===== config.mk =====
export PLATFORM = asap7
export DESIGN_NAME = wts_wave_stream_writer
export DESIGN_NICKNAME = d
export VERILOG_FILES = /design/src/rtl/wts_wave_stream_writer.sv
export SDC_FILE = /design/constraint.sdc
export NUM_CORES = 1
export LEC_CHECK = 0
export BUFFER_PORTS_ARGS = -buffer_cell BUFx2_ASAP7_75t_R
export CAP_MARGIN = 20
export CORE_MARGIN = 0.75
export CORE_UTILIZATION = 35
export CORNER = BC
export CTS_CLUSTER_DIAMETER = 15
export DETAILED_ROUTE_END_ITERATION = 6
export PLACE_DENSITY = 0.62
export SLEW_MARGIN = 25
export SYNTH_ARGS = -nofsm -noshare
export SYNTH_HDL_FRONTEND = slang
export SYNTH_SLANG_ARGS = --single-unit

===== constraint.sdc =====
# times in ps, capacitances in fF
create_clock -name clk -period 220 [get_ports clk]
set_input_delay 22 -clock clk [delete_from_list [all_inputs] [get_ports clk]]
set_output_delay 22 -clock clk [all_outputs]
set_load 2 [all_outputs]

===== src/rtl/wts_wave_stream_writer.sv =====
// Double-buffered host-to-wave-RAM streamer: fills the half not being played.
// Optional build macro WTS_STREAM_SIGNED_EN converts two's complement samples to offset binary.
module wts_wave_stream_writer (
  input  logic       clk,
  input  logic       nreset,
  input  logic       stream_enable,
  input  logic [1:0] reg_wave_length,
  input  logic       half_timing,
  input  logic       s_valid,
  input  logic [7:0] s_data,
  output logic       s_ready,
  output logic       ram_we,
  output logic [6:0] ram_address,
  output logic [7:0] ram_wdata,
  output logic       half_request,
  output logic       fill_half,
  output logic       underrun
);

  localparam int unsigned ADDR_W = 7;
  localparam int unsigned DATA_W = 8;
  localparam int unsigned IDX_W  = 6;
  localparam int unsigned LEN_W  = 2;

  typedef enum logic [1:0] {ST_IDLE, ST_FILL, ST_WAIT} state_t;

  state_t              r_state;
  logic                r_play_half;
  logic                r_fill_half;
  logic                r_underrun;
  logic                r_en_d;
  logic                r_we;
  logic [IDX_W-1:0]    r_index;
  logic [LEN_W-1:0]    r_len;
  logic [ADDR_W-1:0]   r_addr;
  logic [DATA_W-1:0]   r_wdata;

  logic                w_accept;
  logic                w_last;
  logic [IDX_W-1:0]    w_last_idx;
  logic [ADDR_W-1:0]   w_addr;
  logic [DATA_W-1:0]   w_wdata;

  assign s_ready      = stream_enable && (r_state == ST_FILL);
  assign w_accept     = s_valid && s_ready;
  assign half_request = (r_state == ST_FILL);
  assign fill_half    = r_fill_half;
  assign underrun     = r_underrun;
  assign ram_we       = r_we;
  assign ram_address  = r_addr;
  assign ram_wdata    = r_wdata;

  // Half size and half-select bit position follow the latched length code.
  always_comb begin
    w_last_idx = IDX_W'(63);
    w_addr     = {r_fill_half, r_index};
    case (r_len)
      2'b00: begin
        w_last_idx = IDX_W'(15);
        w_addr     = {2'b00, r_fill_half, r_index[3:0]};
      end
      2'b01: begin
        w_last_idx = IDX_W'(31);
        w_addr     = {1'b0, r_fill_half, r_index[4:0]};
      end
      default: begin
        w_last_idx = IDX_W'(63);
        w_addr     = {r_fill_half, r_index};
      end
    endcase
  end

  assign w_last = (r_index == w_last_idx);

`ifdef WTS_STREAM_SIGNED_EN
  assign w_wdata = {~s_data[7], s_data[6:0]};
`else
  assign w_wdata = s_data;
`endif

  always_ff @(posedge clk or negedge nreset) begin
    if (!nreset) begin
      r_state     <= ST_IDLE;
      r_play_half <= 1'b0;
      r_fill_half <= 1'b0;
      r_underrun  <= 1'b0;
      r_en_d      <= 1'b0;
      r_we        <= 1'b0;
      r_index     <= '0;
      r_len       <= '0;
      r_addr      <= '0;
      r_wdata     <= '0;
    end else begin
      r_en_d <= stream_enable;
      r_we   <= w_accept;
      if (w_accept) begin
        r_addr  <= w_addr;
        r_wdata <= w_wdata;
      end
      if (!stream_enable) begin
        r_state <= ST_IDLE;
      end else begin
        case (r_state)
          ST_IDLE: begin
            if (!r_en_d) begin
              r_len       <= reg_wave_length;
              r_play_half <= 1'b0;
              r_fill_half <= 1'b1;
              r_index     <= '0;
              r_underrun  <= 1'b0;
              r_state     <= ST_FILL;
            end
          end
          ST_FILL: begin
            if (half_timing) begin
              // A completing last beat in the same cycle is not an underrun.
              if (!(w_accept && w_last)) r_underrun <= 1'b1;
              r_play_half <= ~r_play_half;
              r_fill_half <= r_play_half;
              r_index     <= '0;
            end else if (w_accept) begin
              if (w_last) begin
                r_index <= '0;
                r_state <= ST_WAIT;
              end else begin
                r_index <= r_index + IDX_W'(1);
              end
            end
          end
          ST_WAIT: begin
            if (half_timing) begin
              r_play_half <= ~r_play_half;
              r_fill_half <= r_play_half;
              r_index     <= '0;
              r_state     <= ST_FILL;
            end
          end
          default: r_state <= ST_IDLE;
        endcase
      end
    end
  end

endmodule


======== Word level (Yosys, flattened, before mapping) ========
Index checks and enable logic that the tools add are counted.
storage, ports and cells
  output and inout bits ................... 20
  ROM bits ................................ 0
  bits in latches ......................... 0
  memories ................................ 0
  bits in writable memories ............... 0
  input port bits ......................... 15
  bits in registers ....................... 30
  logic and storage cells ................. 66
cells by class
  shift operators ......................... 0
  divide/modulo/power cells ............... 0
  equal/unequal tests ..................... 15
  order comparisons ....................... 0
  bitwise gates (word level) .............. 2
  reduce and logical (&&, ||, !) cells .... 14
  add/subtract/negate cells ............... 1
  $mul .................................... 0
  mux-type cells .......................... 24
operators with widths
  kind                 number
  $mux 6               5
  $pmux 6 s3           1
  $reduce_and 5->1     3
  $pmux 7 s2           1
  $mux 2               6
  $pmux 6 s2           1
  $ne 3x2->1 const B   3
  $ne 3x3->1 const B   3
  $ne 2x2->1 const B   4
  $add 6x1->6 const B  1
  $eq 6x6->1           1
  $mux 1               6
  $pmux 1 s2           3
  $pmux 2 s3           1
  $eq 2x1->1 const B   2
  $logic_not 2->1      2
  $reduce_and 4->1     1
  $reduce_bool 2->1    2
  $logic_and 1x1->1    3
  $reduce_and 3->1     1
  $reduce_bool 3->1    1
  $eq 2x2->1 const B   1
  $ne 2x1->1 const B   1
  $not 1->1            2
  $reduce_or 2->1      1

======== Depth between registers and ports, before layout ========
Gate-level depths: netlist of run 1.
  word-level depth ........................ 8
  depth in mapped cells ................... 7
  gate-level depth less buffers ........... 6

======== Worst setup path after synthesis of run 1 ========
No wires, ideal clock.
  path type ............................... flip-flop to flip-flop
  from .................................... reg r_state[0]
  to ...................................... reg r_index[2]
  required time ........................... 205.4 ps
  clock period less this slack ............ 195.3 ps
  arrival time ............................ 180.8 ps
  library setup time ...................... 14.6 ps
  stages on the path, launching flop included .. 6
  setup slack ............................. 24.7 ps
  path buffers ............................ 0
  cell sequence ........................... DFFASRHQNx1 -> AND2x2 -> AO221x2 -> OR3x2 -> XOR2x2 -> AND2x4
between the ends
  cells in the longest elaborated chain, start to end .. 5
  elaborated cells between the ends (all ways) .. 11
  classes of those cells .................. eq/ne: 5; mux: 1; reduce/logical: 5
ends and longest elaborated chain
  what                               line     text
  from (decl)                        27       state_t r_state;
  from (signal assigned)             83       r_state <= ST_IDLE;
  from (signal assigned)             101      r_state <= ST_IDLE;
  from (signal assigned)             111      r_state <= ST_FILL;
  $eq 2x1->1                         44, 103
  $logic_and 1x1->1                  44       assign s_ready = stream_enable && (r_state == ST_FILL);
  $logic_and 1x1->1                  45       assign w_accept = s_valid && s_ready;
  $ne 3x2->1 (no source line)        n/a
  $reduce_and 5->1 (no source line)  n/a
  to (signal assigned)               126      r_index <= r_index + IDX_W'(1);
  to (decl)                          33       logic [IDX_W-1:0] r_index;
Several ways; a longest one is shown, not always the timed one.
A chain may end at the register's enable or synchronous reset.

======== Final worst setup path of run 1 ========
  from .................................... reg r_state[1]
  to ...................................... reg r_index[2]
The elaborated chain is that of the path after synthesis.

==> out/qor.yml, run 1 <==
sta:
  drv_slew: 0
  rsz0062_at_grt: "no"
  timing.fmax_mhz: 5010
  fin_crit_sh_pct: 90.8
  period_minus_slack_ps: 200
  clock_skew_ps: 2.72
  hold_ws_ps: 4.56
  hold_viol: 0
  maxSlewHeadroom_pct: 69.9
  setup_ws_ps: 20.3
  tightest_slew_ps: 96.2
  fin_setup_tns_ps: 0
  finalSetupViolCount: 0
global_routing:
  grt_max_degree: 31
  grt_pass1_vias: 1504
  grt_pass1_wl_um: 654
  grt_use_total_pct: 5.86
  grt_overflow: 0
power_and_ir_drop:
  intPower_uw: 404
  vdd_drop_max_mv: 3.68
  seqPwrFrac_pct: 41.1
  p_sw_share_pct: 32.1
  p_leak_uw: 0.0130
  power_density_nw_per_um2: 21000
  clockPowerShare_pct: 27.0
  power.switching_uw: 191
  p_comb_share_pct: 31.9
route:
  drt-initial-drc-count: 27
  vias_per_cell: 5.50
  ant_nets: 0
  drt_wl_total_um: 383
  dr.pass1.iters: 2
  dr_total_vias: 1545
  wire_per_inst_um: 1.36
  drc: 0
setup_path:
  critPathCapture: "r_index[2]"
  arrival_ps: 224
  start_kind: "register"
  rrSetupSlack_ps: 20
  r2r_start: "r_state[1]"
  path_depth: 5
  timing.critical_path.from: "r_state[1]"
  worst-r2r-cell-count: 5
  path_delay_family: "simple AND/OR/NAND/NOR gates"
  cp-end-kind: "register"
  crit_chain: "AND2x2, AO221x2, OR3x2, XOR2x2, AND2x4"
  crit_fanout: 6
  reg2reg_to: "r_index[2]"
  path_class: "register to register"
  slowest_delay_ps: 60
  cp_slowest_cell: "DFFASRHQNx1"
  cp.buffers_inverters: 0
  required_ps: 244
synth:
  synth_comb_area_leader: "compound AO/OA/AOI/OAI gates"
  synthesis.area_um2: 22.1
  ys_ff_latch: 30
  netlist.area_leader.share_pct: 51.4
  avgSynthCellArea_um2: 0.147
  synthDistinctLibCells: 31
  synth_xor_area_share_pct: 2.18
  synth-compound-area-share_pct: 18.6
  synth_fa_ha_area_share_pct: 0
  ys_seq_area_share_pct: 51.4
  ys_warn_count: 1
  synth_top_flop_cell: "DFFASRHQNx1"
  yosys.area.top_type: "DFFASRHQNx1"
  synthCells: 150
  synth-simple-area-share_pct: 18.2
  async_flop_share_pct: 100
  synth_area_leaders: "DFFASRHQNx1 51%, AND3x1 5.9%, AO21x1 5.5%"
finish:
  diodes: 0
  drive_above_1_share_pct: 34.1
  seq_area_um2: 11.4
  final_cell_mix: "43 x BUFx2, 30 x DFFASRHQNx1, 30 x TIEHIx1"
  multi_input_area_um2: 8.62
  fillers: 344
  areaGrowthSynthToFinish_pct: 28.3
  instances_no_fill: 281
  final_common_cell: "BUFx2"
  nNetsFinal: 238
status:
  outcome: "complete, no violations"
clock_network:
  cts_resized: 0
  cts_buffers: 5
  cts_root_buf: "BUFx2"
  clock_latency_ps: 36
  tritoncts: "built"
  h-tree-depth: 2
  clkTransAtPathRegs_ps: 21
  clk_path_buf_depth: 2
  clkSinkCount: 30
hold_path:
  hold_path_class: "primary input to register"
  min_path_cells: 3
floorplan:
  ios: 35
  rows: 29
  start_util_pct: 35.6
  dieWidth_um: 9.45
  die_h_um: 9.45
  core-area_um2: 62.2
  dieArea_um2: 89.3
placed_design:
  gp_congestion: 0.530
  placed_cells: 270
  pre_cts_ws_ps: 24.5
  portBuffers: 34
  dp_hpwl_um: 286
run:
  cap_violations: 0
-- synth_stat cells (2+ instances only) --
cell type / n
DFFASRHQNx1: 30
INVx1: 26
AND3x1: 15
AO21x1: 14
NAND2x1: 9
OAI21x1: 9
AND2x2: 5
BUFx6f: 4
OA21x2: 4
AOI21x1: 3
OA211x2: 3
OR3x1: 3
AO32x1: 2
BUFx3: 2
INVx2: 2
NOR2x1: 2
OR3x2: 2
XOR2x2: 2
-- area by class of cell --
| cell class | instances | share of cell area, % |
|---|---|---|
| Clock buffer | 7 | 2.93 |
| Tap cell | 58 | 5.96 |
| Sequential cell | 30 | 40.1 |
| Multi-Input combinational cell | 84 | 30.4 |
| Inverter | 28 | 4.42 |
| Timing Repair Buffer | 44 | 11.6 |
| Tie cell | 30 | 4.62 |
-- logic make-up (layout without fill, tap and decap cells) --
group | after synthesis | count (layout)
simple gates | 43 | 43
compound gates | 38 | 38
buf+inv | 35 | 79
flops | 30 | 30
xor+xnor | 3 | 3
other cells | 1 | 30
-- sequential cells by signal, summed over array words and instances, names as in the netlist --
signal	flops
ram_wdata	8
ram_address	7
r_index	6
r_len	2
r_state	2
fill_half	1
r_en_d	1
r_play_half	1
ram_we	1
underrun	1
-- per-stage QoR --
step / instance area, um2 / util, % / power, uW
floorplan: 23.4 / - / 379
global placement: 27.3 / 43.8 / 439
detailed placement: 27.3 / 43.8 / 440
CTS: 28.4 / 45.6 / 602
global route: 28.4 / 45.6 / 618
finish: 28.4 / 45.6 / 596
-- worst min path at each step --
stage | from | end | slack [ps]
6_report | s_data[0] | ram_wdata[0] | 5
5_1_grt | s_data[4] | ram_wdata[4] | 2
4_1_cts | stream_enable | r_en_d | 3
3_5_place_dp | stream_enable | r_en_d | 33
3_3_place_gp | stream_enable | r_en_d | 33
2_1_floorplan | nreset | fill_half | 5
-- what timing repair did --
| action | in CTS | in global routing |
|---|---|---|
| endpoints found under the hold margin | 10 | 0 |
| hold buffers | 4 | 0 |
| setup buffers | 0 | 0 |
-- layer usage --
layer / GRT usage [%] / routed length (um) / vias up
M4: 2.22 / 26 / 29
M7: 0 / 0 / -
M5: 3.10 / 22 / 0
M1: - / - / 605
M3: 10.9 / 181 / 64
M6: 0 / 0 / 0
M2: 12.7 / 153 / 847
-- power groups by stage --
stage	clock, uW	sequential [uW]	combinational (uW)
floorplan	0	248	131
global placement	0	250	189
detailed placement	0	250	190
CTS	165	245	192
global route	170	247	201
finish	161	245	190
-- tightest hold or removal path, delay by kind of cell --
family	cells	cell delay, ps
buffers and inverters	1	10
AOI/OAI and AO/OA	1	12
and+or+nand+nor	1	10
Power figures use the tool's default switching activity.
==> run 2: changes to the inputs <==
--- a/config.mk
+++ b/config.mk
@@ -12,7 +12,7 @@
 export CORNER = BC
 export CTS_CLUSTER_DIAMETER = 15
 export DETAILED_ROUTE_END_ITERATION = 6
-export PLACE_DENSITY = 0.62
+export PLACE_DENSITY = 0.67
 export SLEW_MARGIN = 25
 export SYNTH_ARGS = -nofsm -noshare
 export SYNTH_HDL_FRONTEND = slang
==> out/qor.yml, run 2 (synthesis results as in run 1) <==
status:
  outcome: "complete, no violations"
global_routing:
  grt_overflow: 0  # unchanged
  grt_pass1_vias: 1493  # -0.73%
  grt_use_total_pct: 5.74  # -0.12 points
  grt_max_degree: 31  # unchanged
  grt_pass1_wl_um: 637  # -2.6%
hold_path:
  min_path_cells: 2  # -1
  hold_path_class: "primary input to register"
  worstHoldStart: "stream_enable"
  hold_end: "r_en_d"
power_and_ir_drop:
  clockPowerShare_pct: 22.3  # -4.7 points
  design_power_total_uw: 558  # -6.3%
  power_density_nw_per_um2: 19900  # -5.3%
  power.switching_uw: 193  # +0.79%
  intPower_uw: 365  # -9.7%
  p_comb_share_pct: 33.6  # +1.7 points
  vdd_drop_max_mv: 3.02  # -18%
  p_leak_uw: 0.0126  # -2.6%
  seqPwrFrac_pct: 44.1  # +3.0 points
  p_sw_share_pct: 34.5  # +2.4 points
floorplan:
  die_h_um: 9.45  # unchanged
  dieArea_um2: 89.3  # unchanged
  start_util_pct: 35.6  # unchanged
  ios: 35  # unchanged
  rows: 29  # unchanged
  dieWidth_um: 9.45  # unchanged
  core-area_um2: 62.2  # unchanged
route:
  ant_nets: 0  # unchanged
  drt_wl_total_um: 370  # -3.4%
  dr_wl_m3_um: 171  # -5.5%
  m4_length_um: 25  # -3.8%
  wire_per_inst_um: 1.32  # -3.0%
  dr_total_vias: 1539  # -0.39%
  wl_m2_um: 149  # -2.6%
  drt-initial-drc-count: 14  # -48%
  vias_per_cell: 5.50  # about the same
  drc: 0  # unchanged
  dr.pass1.iters: 2  # unchanged
finish:
  areaGrowthSynthToFinish_pct: 26.9
  drive_above_1_share_pct: 33.8  # -0.30 points
  utilization_pct: 45.2  # -0.49 points
  nNetsFinal: 237  # -0.42%
  final_common_cell: "BUFx2"
  final_cell_mix: "43 x BUFx2, 30 x DFFASRHQNx1, 30 x TIEHIx1"
  largest_reg_flops: 8  # unchanged
  diodes: 0  # unchanged
setup_path:
  reg2reg_to: "r_index[2]"
  worst-r2r-cell-count: 5  # unchanged
  cp-end-kind: "primary output"
  path_class: "register to primary output"
  r2r_start: "r_state[0]"
  required_ps: 198  # -46 ps
  timing.critical_path.from: "r_state[0]"
  arrival_ps: 183  # -40 ps
  rrSetupSlack_ps: 17  # -4 ps
  crit_fanout: 10  # +4
  start_kind: "register"
sta:
  rsz0062_at_grt: "no"
  fin_setup_tns_ps: 0  # unchanged
  drv_slew: 0  # unchanged
  hold_viol: 0  # unchanged
  maxSlewHeadroom_pct: 69.8  # -0.13 points
  timing.fmax_mhz: 4880  # -2.6%
  clock_skew_ps: 2.59  # -0.128 ps
  finalSetupViolCount: 0  # unchanged
  tightest_slew_ps: 96.6  # +0.414 ps
  fin_crit_sh_pct: 93.2  # +2.4 points
  setup_ws_ps: 14.9  # -5.38 ps
  period_minus_slack_ps: 205  # +5.37 ps
run:
  cap_violations: 0  # unchanged
placed_design:
  portBuffers: 34  # unchanged
  gp_congestion: 0.537  # +1.2%
  dp_hpwl_um: 280  # -2.3%
  pre_cts_ws_ps: 19.8  # -4.73 ps
clock_network:
  clk_path_buf_depth: 2  # unchanged
  cts_root_buf: "BUFx2"
  tritoncts: "built"
  cts_resized: 0  # unchanged
  clkTransAtPathRegs_ps: 21  # about the same
  clkSinkCount: 30  # unchanged
  h-tree-depth: 2  # unchanged
  clock_latency_ps: 36  # about the same
  cts_buffers: 5  # unchanged
-- run 2: area by class of cell --
class	instances	area, um2
flip-flops and latches	30	11.4
multi-input cells	84	8.62
inverters	28	1.25
clock buffers	6	0.539
well taps	58	1.69
fillers	331	34.1
clock inverters	1	0.0729
repair buffers	43	3.21
tie cells	30	1.31
-- run 2: worst max-delay path by stage --
stage,to,cells past startpoint
after floorplan,r_index[2],5
after global placement,r_index[2],5
after detailed placement,r_index[2],5
after CTS,s_ready,4
after global routing,s_ready,4
final,s_ready,4
-- run 2: metal layers --
| metal | part of all wire, % | track usage (%) | vias to the layer above |
|---|---|---|---|
| M2 | 40 | 11.8 | 840 |
| M3 | 46 | 10.8 | 66 |
| M5 | 6.5 | 3.58 | 0 |
| M7 | 0 | 0 | - |
| M1 | - | - | 603 |
| M6 | 0 | 0 | 0 |
| M4 | 6.8 | 2.22 | 30 |
-- run 2: what timing repair did --
| item | in CTS | in global routing |
|---|---|---|
| hold buffers | 4 | 0 |
| setup buffers | 0 | 0 |
| hold endpoints to repair | 14 | 0 |
-- run 2: metrics by stage --
stage	hold WS (ps)	std cells	instance area, um2
finish	3.63	280	28.1
global route	1.85	280	28.1
CTS	1.99	280	28.1
detailed placement	33.1	269	27.2
global placement	33.2	269	27.2
floorplan	5.10	179	23.4
-- run 2: power by group through the flow --
stage | sequential [uW] | combinational [uW] | clock (uW)
global route | 249 | 200 | 133
floorplan | 248 | 131 | 0
finish | 246 | 187 | 124
CTS | 246 | 189 | 126
detailed placement | 251 | 187 | 0
global placement | 251 | 187 | 0
-- run 2: worst max-delay path: stages (launching register included) --
cell and delay (ps):
DFFASRHQNx1 62, INVx2 19, AND3x1 25, BUFx3 21
BUFx2 18
==> run 3: changes to the inputs <==
--- a/config.mk
+++ b/config.mk
@@ -10,6 +10,7 @@
 export CORE_MARGIN = 0.75
 export CORE_UTILIZATION = 35
 export CORNER = BC
+export CTS_BUF_LIST = BUFx8_ASAP7_75t_R BUFx16f_ASAP7_75t_R
 export CTS_CLUSTER_DIAMETER = 15
 export DETAILED_ROUTE_END_ITERATION = 6
 export PLACE_DENSITY = 0.67
==> constraint.sdc (replaced) <==
# times in ps, capacitances in fF
create_clock -name clk -period 220 [get_ports clk]
set_input_delay 11 -clock clk [delete_from_list [all_inputs] [get_ports clk]]
set_output_delay 11 -clock clk [all_outputs]
set_load 2 [all_outputs]
==> out/qor.yml, run 3 (synthesis results as in run 1) <==
status:
  outcome: "complete, no violations"
setup_path:
  rrSetupSlack_ps: 18  # about the same
  required_ps: 242  # +44 ps
  worst-r2r-cell-count: 5  # unchanged
  reg2reg_to: "r_index[2]"
  cp-end-kind: "register"
  start_kind: "register"
  critPathCapture: "r_index[2]"
  path_class: "register to register"
  crit_fanout: 8  # -2
  r2r_start: "r_state[0]"
  timing.critical_path.from: "r_state[0]"
  arrival_ps: 224  # +41 ps
placed_design:
  gp_congestion: 0.537  # unchanged
  dp_hpwl_um: 280  # unchanged
  portBuffers: 34  # unchanged
  pre_cts_ws_ps: 19.8  # unchanged
  place_area_um2: 27.2  # unchanged
sta:
  tightest_slew_ps: 97.1  # +0.506 ps
  timing.fmax_mhz: 4940  # +1.4%
  drv_slew: 0  # unchanged
  hold_viol: 0  # unchanged
  period_minus_slack_ps: 202  # -2.79 ps
  fin_crit_sh_pct: 92.0  # -1.3 points
  clock_skew_ps: 1.22  # -1.37 ps
  setup_ws_ps: 17.7  # +2.79 ps
  finalSetupViolCount: 0  # unchanged
  rsz0062_at_grt: "no"
  maxSlewHeadroom_pct: 69.7  # -0.16 points
  fin_setup_tns_ps: 0  # unchanged
clock_network:
  h-tree-depth: 2  # unchanged
  postCtsSetupRepairBufs: 0  # unchanged
  clk_path_buf_depth: 2  # unchanged
  tritoncts: "built"
  clkTransAtPathRegs_ps: 10  # -11 ps
  cts_buffers: 5  # unchanged
  cts_resized: 0  # unchanged
  clkSinkCount: 30  # unchanged
  clock_latency_ps: 35  # -2 ps
  cts_root_buf: "BUFx8"
global_routing:
  grt_overflow: 0  # unchanged
  grt_use_total_pct: 5.82  # +0.081 points
  grt_pass1_wl_um: 650  # +2.0%
  grt_pass1_vias: 1543  # +3.3%
  grt_max_degree: 31  # unchanged
finish:
  final_common_cell: "BUFx2"
  nNetsFinal: 246  # +3.8%
  drive_above_1_share_pct: 36.4  # +2.6 points
  diodes: 0  # unchanged
  final_cell_mix: "47 x BUFx2, 30 x DFFASRHQNx1, 30 x TIEHIx1"
  multi_input_area_um2: 8.62  # unchanged
  fillers: 333  # +0.60%
  largest_reg_flops: 8  # unchanged
  seq_area_um2: 11.4  # unchanged
  areaGrowthSynthToFinish_pct: 32.2
  final_area_um2: 29.2  # +4.2%
  utilization_pct: 47.0  # +1.9 points
floorplan:
  rows: 29  # unchanged
  core-area_um2: 62.2  # unchanged
  die_h_um: 9.45  # unchanged
  dieWidth_um: 9.45  # unchanged
  ios: 35  # unchanged
  start_util_pct: 35.6  # unchanged
  dieArea_um2: 89.3  # unchanged
hold_path:
  hold_path_class: "primary input to register"
route:
  drt-initial-drc-count: 19  # +5
  drc: 0  # unchanged
  dr.pass1.iters: 3  # +1
  ant_nets: 0  # unchanged
  wire_per_inst_um: 1.31  # -0.76%
  dr_total_vias: 1572  # +2.1%
  vias_per_cell: 5.44  # -1.0%
  drt_wl_total_um: 379  # +2.4%
power_and_ir_drop:
  p_leak_uw: 0.0136  # +7.4%
  vdd_drop_max_mv: 4.70  # +56%
  design_power_total_uw: 639  # +14%
  power_density_nw_per_um2: 21800  # +9.9%
run:
  cap_violations: 0  # unchanged
## run 3: cell types whose count changed in the layout (fill, tap and decap cells not counted), sizes merged
cell,delta
BUF,+9
## run 3: repair_timing
| action | in CTS | in global routing |
|---|---|---|
| hold endpoints to repair | 42 | 0 |
| hold buffers | 13 | 0 |
| setup endpoints to repair | 0 | 0 |
## run 3: power breakdown
part	switching (uW)	internal, uW	total [uW]
Combinational	98.6	92.8	191
Clock	73.8	125	199
Sequential	24.6	224	248
Total	197	442	639
## run 3: cell type report
| type | count | area share (%) |
|---|---|---|
| Clock buffer | 6 | 3.59 |
| Timing Repair Buffer | 52 | 13.2 |
| Sequential cell | 30 | 38.9 |
| Clock inverter | 1 | 0.249 |
| Tie cell | 30 | 4.49 |
| Multi-Input combinational cell | 84 | 29.5 |
| Tap cell | 58 | 5.79 |
| Inverter | 28 | 4.29 |
## run 3: worst min path at each step
stage | startpoint | to | slack, ps | depth (start not counted)
after floorplan | nreset | fill_half | -6 | 0
after global placement | stream_enable | r_en_d | 22 | 1
after detailed placement | stream_enable | r_en_d | 22 | 1
after CTS | reg_wave_length[0] | r_len[0] | 0.5 | 3
after global routing | reg_wave_length[0] | r_len[0] | 0.4 | 3
final | reg_wave_length[0] | r_len[0] | 0.7 | 3
## run 3: critical path: stages (launching register included)
cell and delay, ps:
DFFASRHQNx1 60, AND2x2 26, AO221x2 33, OR3x2 30, XOR2x2 26, AND2x4 13
## run 3: through the flow
stage / hold WS [ps] / std cells
3_5_place_dp: 22.1 / 269
2_1_floorplan: -5.90 / 179
5_1_grt: 0.384 / 289
3_3_place_gp: 22.2 / 269
6_report: 0.701 / 289
4_1_cts: 0.532 / 289
## run 3: routing by layer
| metal | track usage, % | vias to the layer above | routed length (um) |
|---|---|---|---|
| M5 | 2.71 | 0 | 19 |
| M4 | 2.27 | 28 | 28 |
| M7 | 0 | - | 0 |
| M3 | 11.7 | 77 | 180 |
| M2 | 11.8 | 846 | 150 |
| M1 | - | 621 | - |
| M6 | 0 | 0 | 0 |
